### src/rtl/lpmul_arb_pkg.sv
// Shared SPARROW types for the low-precision multiplier and its requester arbiter.
// Operand, product and response layouts used by the lanes and the shared lpmul.
package lpmul_arb_pkg;

    localparam int DATA_W     = 8;
    localparam int HI_W       = 2 * DATA_W;
    localparam int LPARB_NREQ = 4;
    localparam int LPARB_IDW  = 2;

    typedef logic [DATA_W-1:0] vector_component;
    typedef logic [HI_W-1:0]   high_prec_component;

    typedef struct packed {
        vector_component op_a;
        vector_component op_b;
        logic            sign;
        logic            sat;
    } lpmul_in_type;

    typedef struct packed {
        high_prec_component mul_res;
    } lpmul_out_type;

    typedef struct packed {
        logic [LPARB_IDW-1:0] id;
        high_prec_component   res;
    } lpmul_arb_resp_type;

endpackage

### src/rtl/lpmul_arb_if.sv
// Request/response bundle between lane issue logic and the shared multiplier arbiter.
interface lpmul_arb_if
    import lpmul_arb_pkg::*;
#(
    parameter int NREQ = LPARB_NREQ,
    parameter int IDW  = LPARB_IDW
);

    logic [NREQ-1:0]    req_valid;
    logic [NREQ-1:0]    req_ready;
    lpmul_in_type       req_op [NREQ];
    logic               resp_valid;
    logic               resp_ready;
    logic [IDW-1:0]     resp_id;
    high_prec_component resp_res;

    modport master (
        output req_valid,
        output req_op,
        output resp_ready,
        input  req_ready,
        input  resp_valid,
        input  resp_id,
        input  resp_res
    );

    modport slave (
        input  req_valid,
        input  req_op,
        input  resp_ready,
        output req_ready,
        output resp_valid,
        output resp_id,
        output resp_res
    );

endinterface

### src/rtl/lpmul_arb_lpmul.sv
// SPARROW lpmul: combinational 8x8 -> 16 multiply, signed or unsigned, optional saturation.
module lpmul
    import lpmul_arb_pkg::*;
(
    input  lpmul_in_type  mul_in,
    output lpmul_out_type mul_out
);

    localparam int EXT_W  = DATA_W + 1;
    localparam int PROD_W = 2 * EXT_W;

    localparam logic signed [PROD_W-1:0] S_MAX = PROD_W'(127);
    localparam logic signed [PROD_W-1:0] S_MIN = -PROD_W'(128);
    localparam logic signed [PROD_W-1:0] U_MAX = PROD_W'(255);

    logic signed [EXT_W-1:0]  a_x;
    logic signed [EXT_W-1:0]  b_x;
    logic signed [PROD_W-1:0] prod;

    // Clamp to the 8-bit range of the operand type, sign-extended into the 16-bit result.
    function automatic high_prec_component sat16(input logic signed [PROD_W-1:0] p,
                                                 input logic sgn);
        high_prec_component r;
        r = p[HI_W-1:0];
        if (sgn) begin
            if (p > S_MAX)
                r = 16'h007F;
            else if (p < S_MIN)
                r = 16'hFF80;
        end else if (p > U_MAX) begin
            r = 16'h00FF;
        end
        return r;
    endfunction

    // One extra bit lets a single signed multiplier cover both operand modes.
    always_comb begin
        a_x  = mul_in.sign ? $signed({mul_in.op_a[DATA_W-1], mul_in.op_a})
                           : $signed({1'b0, mul_in.op_a});
        b_x  = mul_in.sign ? $signed({mul_in.op_b[DATA_W-1], mul_in.op_b})
                           : $signed({1'b0, mul_in.op_b});
        prod = a_x * b_x;
        mul_out.mul_res = mul_in.sat ? sat16(prod, mul_in.sign) : prod[HI_W-1:0];
    end

endmodule

### src/rtl/lpmul_arb.sv
// Round-robin sharing of one lpmul among NREQ lanes, with a 1-deep result register
// and a saturating stall counter for performance monitoring.
module lpmul_arb
    import lpmul_arb_pkg::*;
#(
    parameter int NREQ = LPARB_NREQ,
    parameter int IDW  = LPARB_IDW,
    parameter int CNTW = 16
) (
    input  logic            clk,
    input  logic            rst,
    lpmul_arb_if.slave      bus,
    input  logic            stat_clr,
    output logic [CNTW-1:0] stall_cnt
);

    localparam logic [CNTW-1:0] CNT_MAX = '1;

    logic               accept;
    logic [NREQ-1:0]    grant;
    logic [NREQ-1:0]    req_ready_c;
    logic [IDW-1:0]     gnt_idx;
    logic [IDW-1:0]     rr_ptr;
    logic [IDW-1:0]     rr_next;
    logic               hs;
    lpmul_in_type       sel_op;
    lpmul_in_type       mul_in;
    lpmul_out_type      mul_out;

    logic               vld_p1;
    logic [IDW-1:0]     id_p1;
    high_prec_component res_p1;

    // First valid slot at or after ptr, wrapping modulo NREQ.
    function automatic logic [NREQ-1:0] rr_grant(input logic [NREQ-1:0] req,
                                                 input logic [IDW-1:0]  ptr);
        logic [NREQ-1:0] g;
        g = '0;
        for (int k = 0; k < NREQ; k++) begin
            for (int i = 0; i < NREQ; i++) begin
                if (i == (int'(ptr) + k) % NREQ && req[i] && g == '0)
                    g[i] = 1'b1;
            end
        end
        return g;
    endfunction

    // Stage p0: grant, operand select and the shared multiply
    always_comb begin
        accept      = !vld_p1 || bus.resp_ready;
        grant       = rr_grant(bus.req_valid, rr_ptr);
        req_ready_c = accept ? grant : '0;
        hs          = |req_ready_c;
        gnt_idx     = '0;
        sel_op      = '0;
        for (int i = 0; i < NREQ; i++) begin
            if (grant[i]) begin
                gnt_idx = IDW'(i);
                sel_op  = bus.req_op[i];
            end
        end
        rr_next = (int'(gnt_idx) == NREQ - 1) ? '0 : gnt_idx + IDW'(1);
        mul_in  = hs ? sel_op : '0;
    end

    lpmul u_lpmul (
        .mul_in  (mul_in),
        .mul_out (mul_out)
    );

    assign bus.req_ready  = req_ready_c;
    assign bus.resp_valid = vld_p1;
    assign bus.resp_id    = id_p1;
    assign bus.resp_res   = res_p1;

    // Stage p1: result register; a drain and a refill may happen in the same cycle
    always_ff @(posedge clk or posedge rst) begin
        if (rst) begin
            vld_p1 <= 1'b0;
            id_p1  <= '0;
            res_p1 <= '0;
            rr_ptr <= '0;
        end else if (hs) begin
            vld_p1 <= 1'b1;
            id_p1  <= gnt_idx;
            res_p1 <= mul_out.mul_res;
            rr_ptr <= rr_next;
        end else if (bus.resp_ready) begin
            vld_p1 <= 1'b0;
        end
    end

    always_ff @(posedge clk or posedge rst) begin
        if (rst)
            stall_cnt <= '0;
        else if (stat_clr)
            stall_cnt <= '0;
        else if (|bus.req_valid && !accept && stall_cnt != CNT_MAX)
            stall_cnt <= stall_cnt + CNTW'(1);
    end

endmodule

### src/flat_wrapper.sv
// flat-port wrapper written by rule: the top's interface ports become plain ports
module lpmul_arb_flat import lpmul_arb_pkg::*;
#(
    parameter int NREQ = LPARB_NREQ,
    parameter int IDW  = LPARB_IDW,
    parameter int CNTW = 16
)
  (clk, rst, stat_clr, stall_cnt, bus_req_valid, bus_req_op, bus_resp_ready, bus_req_ready, bus_resp_valid, bus_resp_id, bus_resp_res);
  lpmul_arb_if #(.NREQ(NREQ), .IDW(IDW)) bus_i ();
  input  logic clk;
  input  logic rst;
  input  logic stat_clr;
  output logic [CNTW-1:0] stall_cnt;
  input wire logic [$bits(bus_i.req_valid)-1:0] bus_req_valid;
  input wire logic [$bits(bus_i.req_op)-1:0] bus_req_op;
  input wire logic [$bits(bus_i.resp_ready)-1:0] bus_resp_ready;
  output wire logic [$bits(bus_i.req_ready)-1:0] bus_req_ready;
  output wire logic [$bits(bus_i.resp_valid)-1:0] bus_resp_valid;
  output wire logic [$bits(bus_i.resp_id)-1:0] bus_resp_id;
  output wire logic [$bits(bus_i.resp_res)-1:0] bus_resp_res;
  assign bus_i.req_valid = bus_req_valid;
  assign bus_i.req_op = {>>{bus_req_op}};
  assign bus_i.resp_ready = bus_resp_ready;
  assign bus_req_ready = bus_i.req_ready;
  assign bus_resp_valid = bus_i.resp_valid;
  assign bus_resp_id = bus_i.resp_id;
  assign bus_resp_res = bus_i.resp_res;
  lpmul_arb #(.NREQ(NREQ), .IDW(IDW), .CNTW(CNTW)) u_core (.clk(clk), .rst(rst), .bus(bus_i), .stat_clr(stat_clr), .stall_cnt(stall_cnt));
endmodule
### config.mk
export PLATFORM = ihp-sg13g2
export DESIGN_NAME = lpmul_arb_flat
export DESIGN_NICKNAME = d
export VERILOG_FILES = /design/src/rtl/lpmul_arb_pkg.sv /design/src/rtl/lpmul_arb_if.sv /design/src/rtl/lpmul_arb_lpmul.sv /design/src/rtl/lpmul_arb.sv /design/src/flat_wrapper.sv
export SDC_FILE = /design/constraint.sdc
export NUM_CORES = 1
export LEC_CHECK = 0
export BUFFER_PORTS_ARGS = -buffer_cell sg13g2_buf_4
export CAP_MARGIN = 5
export CORE_MARGIN = 20
export CORE_UTILIZATION = 50
export CTS_CLUSTER_SIZE = 5
export DETAILED_ROUTE_END_ITERATION = 8
export PLACE_DENSITY = 0.77
export SYNTH_ARGS = -nofsm -noshare
export SYNTH_HDL_FRONTEND = slang
export SYNTH_SLANG_ARGS = --single-unit
### constraint.sdc
create_clock -name clk -period 4 [get_ports clk]
set_input_delay 0.6 -clock clk [delete_from_list [all_inputs] [get_ports clk]]
set_output_delay 0.6 -clock clk [all_outputs]
set_load 0.01 [all_outputs]
==> flow_metrics.py, run 1 <==
metrics = {
    "run_status": {
        "status": "complete, but fails checks",
        "violations": "negative setup slack",
    },
    "setup_path": {
        "cpLargestDelayFamily": "simple AND/OR/NAND/NOR gates",
        "crit_fanout": 8,
        "critPathCapture": "u_core.bus.resp_res[10]$_DFFE_PP0P_",
        "crit_path_start": "bus_req_valid[2]",
        "slowest_stage": "or4_1",
        "rr_worst_depth": 36,
        "path_depth": 30,
        "reg2reg_slack_ps": -280,
        "reg2reg_to": "u_core.bus.resp_res[6]$_DFFE_PP0P_",
        "crit_type": "in -> reg",
        "r2r_start": "u_core.rr_ptr[1]$_DFFE_PP0P_",
        "cp-end-kind": "flip-flop",
        "cp.arrival_ps": 4360,
        "crit_buf_inv": 10,
        "critPathRequiredTime_ps": 4040,
        "cpPeakStageDelay_ps": 250,
        "start_kind": "input pin",
    },
    "global_routing": {
        "grt_pass1_vias": 9520,
        "grt_pass1_wl_um": 59000,
        "grt_max_degree": 9,
        "grt_overflow_total": 0,
        "antenna_found_initial": 0,
        "grt_usage": 0.116,
    },
    "sta": {
        "setup_ws_ps": -323,
        "finalSetupViolations": 16,
        "final-hold-violation-count": 0,
        "period_needed_ps": 4320,
        "finalCritPeriodShare": 1.08,
        "rsz0062_at_grt": "yes",
        "max_freq_ghz": 0.231,
        "slew_violations": 0,
        "drv_fanout": 0,
        "worst_pin_slew_ps": 342,
        "fin_worst_skew_ps": 3.44,
        "slew_headroom": 0.864,
        "timing.hold.ws_ps": 285,
    },
    "logic_synthesis": {
        "synth_top_cell_by_area": "dfrbpq_1",
        "synth_area_um2": 13500,
        "ys.flop_type": "dfrbpq_1",
        "ys_seq_area_frac": 0.134,
        "synth.top_cell.area_share": 0.134,
        "yosys.cell_types.count": 43,
        "ys_seq_elements": 37,
        "synth_warnings": 1,
        "synthTopCellsByArea": "dfrbpq_1 13%, xnor2_1 8.7%, nand2_1 7.3%",
        "synthCells": 1144,
        "avgSynthCellArea_um2": 11.8,
        "synthesis.nets": 1224,
    },
    "layout": {
        "fill_cells": 1344,
        "seqCellArea_um2": 1810,
        "multi_input_area_um2": 10100,
        "drive_above_1_share": 0.161,
        "antennaDiodeCount": 0,
        "layout.nets": 1758,
        "area_delta_synth_final_pct": 36.0,
        "layoutNonFillerInstCount": 1679,
    },
    "floorplanning": {
        "io_pins": 119,
        "die_h_um": 204,
        "start_util": 0.519,
        "design.core.area_um2": 26000,
        "fp.dieW_um": 204,
        "tap_cells": 0,
        "die_area_um2": 41700,
        "rows": 42,
    },
    "power_and_ir_drop": {
        "power_frac_clock": 0.079,
        "switching_power_uw": 1370,
        "power_density_nw_per_um2": 181,
        "switching_share": 0.413,
        "power_uw": 3310,
        "power_frac_comb": 0.721,
        "internal_power_uw": 1940,
        "pwr-share-seq": 0.200,
        "vdd_drop_max_v": 0.00407,
        "p_leak_uw": 0.599,
    },
    "placement": {
        "portBuffers": 118,
        "routabilityCongestion": 0.586,
        "place_hpwl_um": 30900,
        "dp.cells": 1594,
    },
    "routing": {
        "first_iter_violations": 780,
        "drt_wl_total_um": 38000,
        "vias_per_cell": 6.11,
        "dr_total_vias": 10252,
        "ant_nets": 0,
        "drt-pass1-iter-count": 7,
        "drcViolationCount": 0,
        "wl_per_cell_um": 22.6,
    },
    "clock_network": {
        "htree_levels": 3,
        "clk_path_buf_depth": 2,
        "cts-buffers-inserted": 9,
        "clk_latency_ps": 170,
        "clk_pin_slew_worst_paths_ps": 20,
        "cts_tree": "built",
        "cts_sinks": 37,
        "cts_root_buf": "buf_8",
    },
    "job": {
        "drv_cap": 0,
    },
    "min_path": {
        "hold_path.class": "reg -> reg",
    },
}
[worst min-delay path by stage]
stage,startpoint,cells after the start,slack [ps],to
floorplan,u_core.bus.resp_res[10]$_DFFE_PP0P_,2,290,u_core.bus.resp_res[10]$_DFFE_PP0P_
global placement,u_core.bus.resp_res[11]$_DFFE_PP0P_,2,280,u_core.bus.resp_res[11]$_DFFE_PP0P_
detailed placement,u_core.bus.resp_res[11]$_DFFE_PP0P_,2,280,u_core.bus.resp_res[11]$_DFFE_PP0P_
CTS,u_core.bus.resp_res[11]$_DFFE_PP0P_,2,290,u_core.bus.resp_res[11]$_DFFE_PP0P_
global route,u_core.bus.resp_res[11]$_DFFE_PP0P_,2,310,u_core.bus.resp_res[11]$_DFFE_PP0P_
finish,u_core.bus.resp_res[11]$_DFFE_PP0P_,2,280,u_core.bus.resp_res[11]$_DFFE_PP0P_
[power by group through the flow]
stage / Clock (uW) / Sequential, uW / Combinational, uW
2_1_floorplan: 0 / 669 / 1410
3_3_place_gp: 0 / 663 / 2140
3_5_place_dp: 0 / 667 / 2190
4_1_cts: 264 / 664 / 2290
5_1_grt: 278 / 673 / 2600
6_report: 261 / 663 / 2390
[cell usage after synthesis, types with 2 or more instances]
library cell / count
nor2b_1: 13
buf_2: 32
a22oi_1: 41
nor4_1: 13
nand3b_1: 36
and2_1: 54
inv_1: 28
xnor2_1: 81
nand4_1: 22
a21o_1: 40
nand2_1: 135
or2_2: 2
dfrbpq_1: 37
a21oi_2: 4
a221oi_1: 38
nor2_2: 5
nand2_2: 4
or2_1: 16
a21oi_1: 72
mux2_2: 2
nand3_1: 56
nor2_1: 89
or4_1: 3
or3_1: 11
and3_1: 20
nand2b_1: 31
buf_4: 13
nor3_1: 24
buf_1: 39
and4_1: 8
buf_16: 3
o21ai_1: 89
buf_8: 26
nor3_2: 5
nand2b_2: 2
xor2_1: 35
mux2_1: 9
[metrics by stage]
stage / utilization / setup WS, ps / instance area [um2] / setup TNS [ps]
after floorplan: - / -101 / 13500 / -669
after global placement: 0.665 / -346 / 17300 / -4750
after detailed placement: 0.665 / -452 / 17300 / -6420
after CTS: 0.694 / -147 / 18000 / -1510
after global routing: 0.705 / -629 / 18300 / -8980
final: 0.705 / -323 / 18300 / -4350
[layout by cell type (no fill, tap or decap), types with 18 or more instances in the layout]
cell type	count
buf_4	120
buf_1	430
a21o_1	40
xor2_1	35
dfrbpq_1	37
a22oi_1	41
and2_1	51
a21oi_1	70
nor2_1	88
nor3_1	23
and3_1	18
nand4_1	22
nand3_1	56
xnor2_1	81
buf_2	64
nand2_1	127
a221oi_1	38
buf_8	28
nand3b_1	36
inv_1	31
o21ai_1	89
nand2b_1	31
[worst register-to-register path, delay by kind of cell, from the launching register on]
kind | cells | stage delay [ps]
and+or+nand+nor | 8 | 890
xor gates and xnor gates | 1 | 150
DFF | 1 | 280
buffers and inverters | 16 | 1590
AOI/OAI and AO/OA | 11 | 1260
[cells by family after synthesis]
| group | after synthesis | share of synthesized area |
|---|---|---|
| buffers and inverters | 143 | 0.125 |
| muxes | 11 | 0.0151 |
| DFF | 37 | 0.134 |
| and+or+nand+nor | 552 | 0.375 |
| AOI/OAI and AO/OA | 285 | 0.225 |
| xor gates and xnor gates | 116 | 0.125 |
[final cells by class]
| cell class | count | share of cell area |
|---|---|---|
| Sequential cell | 37 | 0.0989 |
| Clock inverter | 3 | 0.000891 |
| Clock buffer | 9 | 0.0116 |
| Multi-Input combinational cell | 964 | 0.551 |
| Timing Repair Buffer | 636 | 0.329 |
| Inverter | 30 | 0.00930 |
[sequential cells by signal, summed over array words and instances, names as in the netlist]
register               count
u_core.bus.resp_id         2
u_core.bus.resp_res       16
u_core.bus.resp_valid      1
u_core.rr_ptr              2
u_core.stall_cnt          16
[per-layer routing]
layer   track usage  routed length, um  vias up
Metal4      0.00391               3040       14
Metal2        0.301              19300     4585
Metal1            -                  -     5085
Metal3        0.174              15500      568
Metal5            0                155        -
[timing repair]
action                     4_1_cts  5_1_grt
pin swaps                       48       51
gates resized for setup         26       21
setup buffers                   52       22
hold buffers                     0        0
setup endpoints to repair       16       16
Power figures use the tool's default switching activity.
==> run 2: changes to the inputs <==
--- a/config.mk
+++ b/config.mk
@@ -14,4 +14,5 @@
 export PLACE_DENSITY = 0.77
 export SYNTH_ARGS = -nofsm -noshare
 export SYNTH_HDL_FRONTEND = slang
+export SYNTH_HIERARCHICAL = 1
 export SYNTH_SLANG_ARGS = --single-unit
==> run 2 against run 1 <==
Compared with the run above: the run still ends with negative setup slack unresolved; hold slack better by 36 ps; critical path depth is 14 higher; clock power is 2% higher; sequential share of layout area is 0.55 points higher; final area is 5.3% lower; synthesized cell count is 12% lower; utilization is 6.2 points higher; largest power group unchanged.
==> flow_metrics.py, run 2 <==
metrics = {
    "floorplanning": {
        "tap_cells": 0,
        "start_util": 0.522,
        "die_h_um": 194,
        "fp.dieW_um": 194,
        "design.core.area_um2": 22600,
        "rows": 39,
        "die_area_um2": 37600,
        "io_pins": 119,
    },
    "placement": {
        "dp.cells": 1450,
        "post-place-ws_ps": -401,
        "place_hpwl_um": 24800,
        "routabilityCongestion": 0.619,
        "portBuffers": 118,
        "place_area_um2": 16100,
    },
    "logic_synthesis": {
        "avgSynthCellArea_um2": 11.7,
        "synth_area_um2": 11800,
        "ys_seq_elements": 37,
        "yosysMostFrequentCell": "nand2_1",
        "synthesis.nets": 1087,
        "synthTopCellsByArea": "dfrbpq_1 15%, xnor2_1 11%, nand2_1 7.9%",
        "synth_top_cell_by_area": "dfrbpq_1",
        "synth.top_cell.area_share": 0.153,
        "yosys.cell_types.count": 34,
        "ys_seq_area_frac": 0.153,
        "synth_warnings": 5,
        "synthCells": 1007,
        "ys.flop_type": "dfrbpq_1",
        "synthTopCellsByCount": "128 x nand2_1, 99 x o21ai_1, 90 x xnor2_1",
    },
    "setup_path": {
        "cpPeakStageDelay_ps": 180,
        "start_kind": "input pin",
        "cp-end-kind": "flip-flop",
        "crit_fanout": 8,
        "crit_type": "in -> reg",
        "slowest_stage": "a221oi_1",
        "worst_path_most_repeated_cell": "buf_1",
        "cp.arrival_ps": 4410,
        "rr_worst_depth": 29,
        "critPathRequiredTime_ps": 4050,
    },
    "power_and_ir_drop": {
        "switching_share": 0.359,
        "pwr-share-seq": 0.267,
        "power_frac_comb": 0.622,
        "power_frac_clock": 0.111,
        "power_density_nw_per_um2": 139,
        "internal_power_uw": 1550,
        "vdd_drop_max_v": 0.00477,
        "switching_power_uw": 867,
        "p_leak_uw": 0.466,
    },
    "run_status": {
        "status": "complete, but fails checks",
        "violations": "negative setup slack",
    },
    "layout": {
        "drive_above_1_share": 0.164,
        "fin_area_um2": 17400,
        "antennaDiodeCount": 0,
        "layout_commonest_cell": "buf_1",
        "mostFrequentLayoutCells": "408 x buf_1, 124 x nand2_1, 117 x buf_4",
        "area_delta_synth_final_pct": 46.8,
        "final_util": 0.767,
        "layoutNonFillerInstCount": 1557,
        "layout.nets": 1636,
    },
    "routing": {
        "vias_per_cell": 5.84,
        "ant_nets": 0,
        "wl_per_cell_um": 20.8,
        "first_iter_violations": 595,
        "dr_total_vias": 9098,
        "drcViolationCount": 0,
        "drt-pass1-iter-count": 5,
        "drt_wl_total_um": 32400,
    },
    "job": {
        "drv_cap": 0,
    },
    "global_routing": {
        "grt_pass1_vias": 8393,
        "grt_max_degree": 9,
        "grt_usage": 0.106,
        "antenna_found_initial": 0,
        "grt_pass1_wl_um": 48800,
        "grt_overflow_total": 0,
    },
    "sta": {
        "period_needed_ps": 4360,
        "setup_ws_ps": -358,
        "worst_pin_slew_ps": 378,
        "final-hold-violation-count": 0,
        "finalCritPeriodShare": 1.09,
        "fin_worst_skew_ps": 2.95,
        "slew_headroom": 0.849,
        "max_freq_ghz": 0.229,
        "rsz0062_at_grt": "yes",
        "timing.hold.ws_ps": 321,
        "finalSetupViolations": 17,
        "slew_violations": 0,
        "drv_fanout": 0,
    },
    "clock_network": {
        "cts_root_buf": "buf_8",
        "cts_sinks": 37,
        "clk_latency_ps": 170,
        "cts_tree": "built",
        "cts-buffers-inserted": 9,
        "clk_pin_slew_worst_paths_ps": 30,
        "clk_path_buf_depth": 2,
        "htree_levels": 3,
    },
    "min_path": {
        "hold_path.class": "reg -> reg",
        "hold_path_depth": 1,
    },
}
## run 2: cell count changes after synthesis, sizes merged, moves of 17 or more
cell / before / now
a221oi: 38 / 21
nand3: 56 / 33
a22oi: 41 / 58
buf: 113 / 80
a21o: 41 / 16
nand3b: 36 / 4
nor2: 94 / 56
mux2: 11 / 31
and2: 54 / 35
## run 2: cell families (layout without fill, tap and decap cells)
family / count (synthesis) / count (layout) / synth area share
muxes: 31 / 31 / 0.0476
xor gates and xnor gates: 132 / 132 / 0.162
AOI/OAI and AO/OA: 266 / 266 / 0.230
DFF: 37 / 37 / 0.153
buffers and inverters: 107 / 657 / 0.0825
and+or+nand+nor: 434 / 434 / 0.325
## run 2: per-stage QoR
step                      total power [uW]  TNS, ps
after floorplan                       1450        0
after global placement                1950    -2100
after detailed placement              1990    -5100
after CTS                             2310     -301
after global routing                  2570    -8290
final                                 2420    -4740
## run 2: worst paths after layout
path / slack (ps) / start / to
max: -360 / bus_req_valid[3] / u_core/bus.resp_res[5]$_DFFE_PP0P_
min: 320 / u_core/bus.resp_res[13]$_DFFE_PP0P_ / u_core/bus.resp_res[13]$_DFFE_PP0P_
max reg2reg: -150 / u_core/rr_ptr[1]$_DFFE_PP0P_ / u_core/bus.resp_res[5]$_DFFE_PP0P_
min reg2reg: 320 / u_core/bus.resp_res[13]$_DFFE_PP0P_ / u_core/bus.resp_res[13]$_DFFE_PP0P_
max in group asynchronous: 2560 / rst / u_core/bus.resp_id[0]$_DFFE_PP0P_
min in group asynchronous: 650 / rst / u_core/bus.resp_res[11]$_DFFE_PP0P_
## run 2: power groups by stage
stage / logic, uW / registers [uW] / clock network (uW)
finish: 1500 / 645 / 267
global route: 1630 / 654 / 285
CTS: 1390 / 646 / 271
detailed placement: 1340 / 650 / 0
global placement: 1300 / 649 / 0
floorplan: 797 / 650 / 0
## run 2: layout make-up
type,instances,area [um2]
multi-input combinational,863,9150
clock buffer,9,212
inverter,27,152
timing repair buffer,618,6030
clock inverter,3,16.3
sequential,37,1810
fill,1040,5270
## run 2: critical path, delay by kind of cell
kind / cells / cell delay, ps
simple gates: 2 / 220
mux: 1 / 110
compound gates: 5 / 520
buf+inv: 36 / 2960
## run 2: per-layer routing
metal   vias to the layer above  GRT usage  wire [um]
Metal2                     4026      0.257      15900
Metal1                     4657          -          -
Metal3                      413      0.176      14100
Metal5                        -          0         14
Metal4                        2   0.000957       2410
## run 2: what timing repair did
item | CTS | global route
hold buffers | 0 | 0
cloned | 0 | 0
endpoints found under the hold margin | 0 | 0
resized for setup | 23 | 32
setup buffers | 31 | 69
pin swaps | 36 | 76
endpoints found under the setup margin | 15 | 16
==> run 3: changes to the inputs <==
--- a/config.mk
+++ b/config.mk
@@ -8,10 +8,10 @@
 export BUFFER_PORTS_ARGS = -buffer_cell sg13g2_buf_4
 export CAP_MARGIN = 5
 export CORE_MARGIN = 20
-export CORE_UTILIZATION = 50
+export CORE_UTILIZATION = 55
 export CTS_CLUSTER_SIZE = 5
 export DETAILED_ROUTE_END_ITERATION = 8
-export PLACE_DENSITY = 0.77
+export PLACE_DENSITY = 0.84
 export SYNTH_ARGS = -nofsm -noshare
 export SYNTH_HDL_FRONTEND = slang
 export SYNTH_HIERARCHICAL = 1
==> run 3 against run 2 <==
Compared with the run above: largest power group unchanged; clock power rose by 3%; non-clock buffer count fell by 53; critical path depth fell by 7; clock-buffer cell count did not move; register-to-register slack barely moved; the flow still finishes with violations (negative setup slack); die area fell by 7.3%; final area fell by 2.5%; setup slack got worse by 28 ps; clock skew rose by 2.8 ps.
==> flow_metrics.py, run 3 (synthesized netlist as in run 2, its figures left out) <==
metrics = {
    "placement": {
        "post-place-ws_ps": -328,
        "place_area_um2": 16000,
        "dp.cells": 1435,
        "routabilityCongestion": 0.618,
        "portBuffers": 118,
        "place_hpwl_um": 26400,
    },
    "clock_network": {
        "clk_pin_slew_worst_paths_ps": 30,
        "clk_path_buf_depth": 2,
        "htree_levels": 3,
        "cts-hold-fix-buffers": 0,
        "cts_sinks": 37,
        "cts-buffers-inserted": 9,
        "cts_root_buf": "buf_8",
        "cts_tree": "built",
        "clk_latency_ps": 170,
    },
    "routing": {
        "drcViolationCount": 0,
        "first_iter_violations": 1035,
        "vias_per_cell": 6.47,
        "wl_metal4_um": 4420,
        "dr_total_vias": 9724,
        "ant_nets": 0,
        "drt-pass1-iter-count": 5,
        "drt_wl_total_um": 36000,
        "drt-metal2-wl_um": 17300,
        "wl_per_cell_um": 24.0,
        "metal3_length_um": 14300,
    },
    "setup_path": {
        "critPathRequiredTime_ps": 4050,
        "crit_type": "in -> reg",
        "cp.arrival_ps": 4430,
        "crit_buf_inv": 17,
        "crit_fanout": 8,
        "cpPeakStageDelay_ps": 240,
        "worst_path_most_repeated_cell": "buf_1",
        "slowest_stage": "or4_1",
        "cp-end-kind": "flip-flop",
        "cpLargestDelayFamily": "buffers and inverters",
        "start_kind": "input pin",
    },
    "sta": {
        "fin_worst_skew_ps": 5.76,
        "period_needed_ps": 4390,
        "finalSetupViolations": 16,
        "slew_headroom": 0.822,
        "drv_fanout": 0,
        "worst_pin_slew_ps": 446,
        "finalCritPeriodShare": 1.10,
        "rsz0062_at_grt": "yes",
        "final-hold-violation-count": 0,
        "fin_setup_tns_ps": -4770,
        "slew_violations": 0,
        "setup_ws_ps": -385,
        "max_freq_ghz": 0.228,
    },
    "global_routing": {
        "grt_max_degree": 9,
        "grt_usage": 0.124,
        "antenna_found_initial": 0,
        "grt_pass1_vias": 8531,
        "grt_pass1_wl_um": 52000,
        "grt_overflow_total": 0,
    },
    "floorplanning": {
        "die_h_um": 187,
        "rows": 38,
        "start_util": 0.562,
        "tap_cells": 0,
        "design.core.area_um2": 21000,
        "die_area_um2": 34800,
        "fp.dieW_um": 187,
        "io_pins": 119,
    },
    "layout": {
        "area_delta_synth_final_pct": 43.1,
        "layout_commonest_cell": "buf_1",
        "mostFrequentLayoutCells": "364 x buf_1, 125 x nand2_1, 118 x buf_4",
        "layout.nets": 1583,
        "drive_above_1_share": 0.164,
        "fin_area_um2": 16900,
        "antennaDiodeCount": 0,
        "layoutNonFillerInstCount": 1504,
    },
    "min_path": {
        "hold_path.class": "reg -> reg",
    },
    "run_status": {
        "violations": "negative setup slack",
        "status": "complete, but fails checks",
    },
    "job": {
        "drv_cap": 0,
    },
    "power_and_ir_drop": {
        "p_leak_uw": 0.409,
        "vdd_drop_max_v": 0.00379,
        "power_uw": 2420,
        "power_density_nw_per_um2": 143,
    },
}
==> run 3: cell count changes in the layout (fill, tap and decap cells not counted), sizes merged <==
| cell | change |
|---|---|
| buf | -53 |
==> run 3: metal layers <==
| layer | up-vias | GRT usage | part of all wire |
|---|---|---|---|
| Metal4 | 6 | 0.00430 | 0.12 |
| Metal2 | 4362 | 0.322 | 0.48 |
| Metal5 | - | 0 | 0.0016 |
| Metal1 | 4562 | - | - |
| Metal3 | 794 | 0.185 | 0.40 |
==> run 3: layout make-up <==
type                    instances  area (um2)
multi-input cells             863        9160
repair buffers                565        5580
fillers                       839        4100
flip-flops and latches         37        1810
clock buffers                   9         212
inverters                      27         151
clock inverters                 3        16.3
==> run 3: power breakdown <==
group / switching (uW) / internal (uW)
Combinational: 762 / 740
Clock: 107 / 167
Sequential: 35.8 / 609
Total: 905 / 1520
==> run 3: repair_timing <==
action,4_1_cts,5_1_grt
hold endpoints to repair,0,0
resized for setup,19,30
cloned,0,0
setup endpoints to repair,15,16
setup buffers,32,29
pin swaps,46,50
==> run 3: final timing paths <==
path / startpoint / end / slack, ps / cells after the start
worst max-delay path: bus_req_valid[1] / u_core/bus.resp_res[0]$_DFFE_PP0P_ / -390 / 37
worst min-delay path: u_core/bus.resp_res[13]$_DFFE_PP0P_ / u_core/bus.resp_res[13]$_DFFE_PP0P_ / 320 / 1
worst max register to register: u_core/rr_ptr[0]$_DFFE_PP0P_ / u_core/bus.resp_res[0]$_DFFE_PP0P_ / -160 / 34
worst min register to register: u_core/bus.resp_res[13]$_DFFE_PP0P_ / u_core/bus.resp_res[13]$_DFFE_PP0P_ / 320 / 1
max in group asynchronous: rst / u_core/rr_ptr[1]$_DFFE_PP0P_ / 2430 / 6
min in group asynchronous: rst / u_core/bus.resp_res[14]$_DFFE_PP0P_ / 650 / 2
==> run 3: per-stage QoR <==
stage	hold slack (ps)	util
finish	318	0.805
global route	331	0.805
CTS	322	0.790
detailed placement	312	0.763
global placement	302	0.763
floorplan	309	-
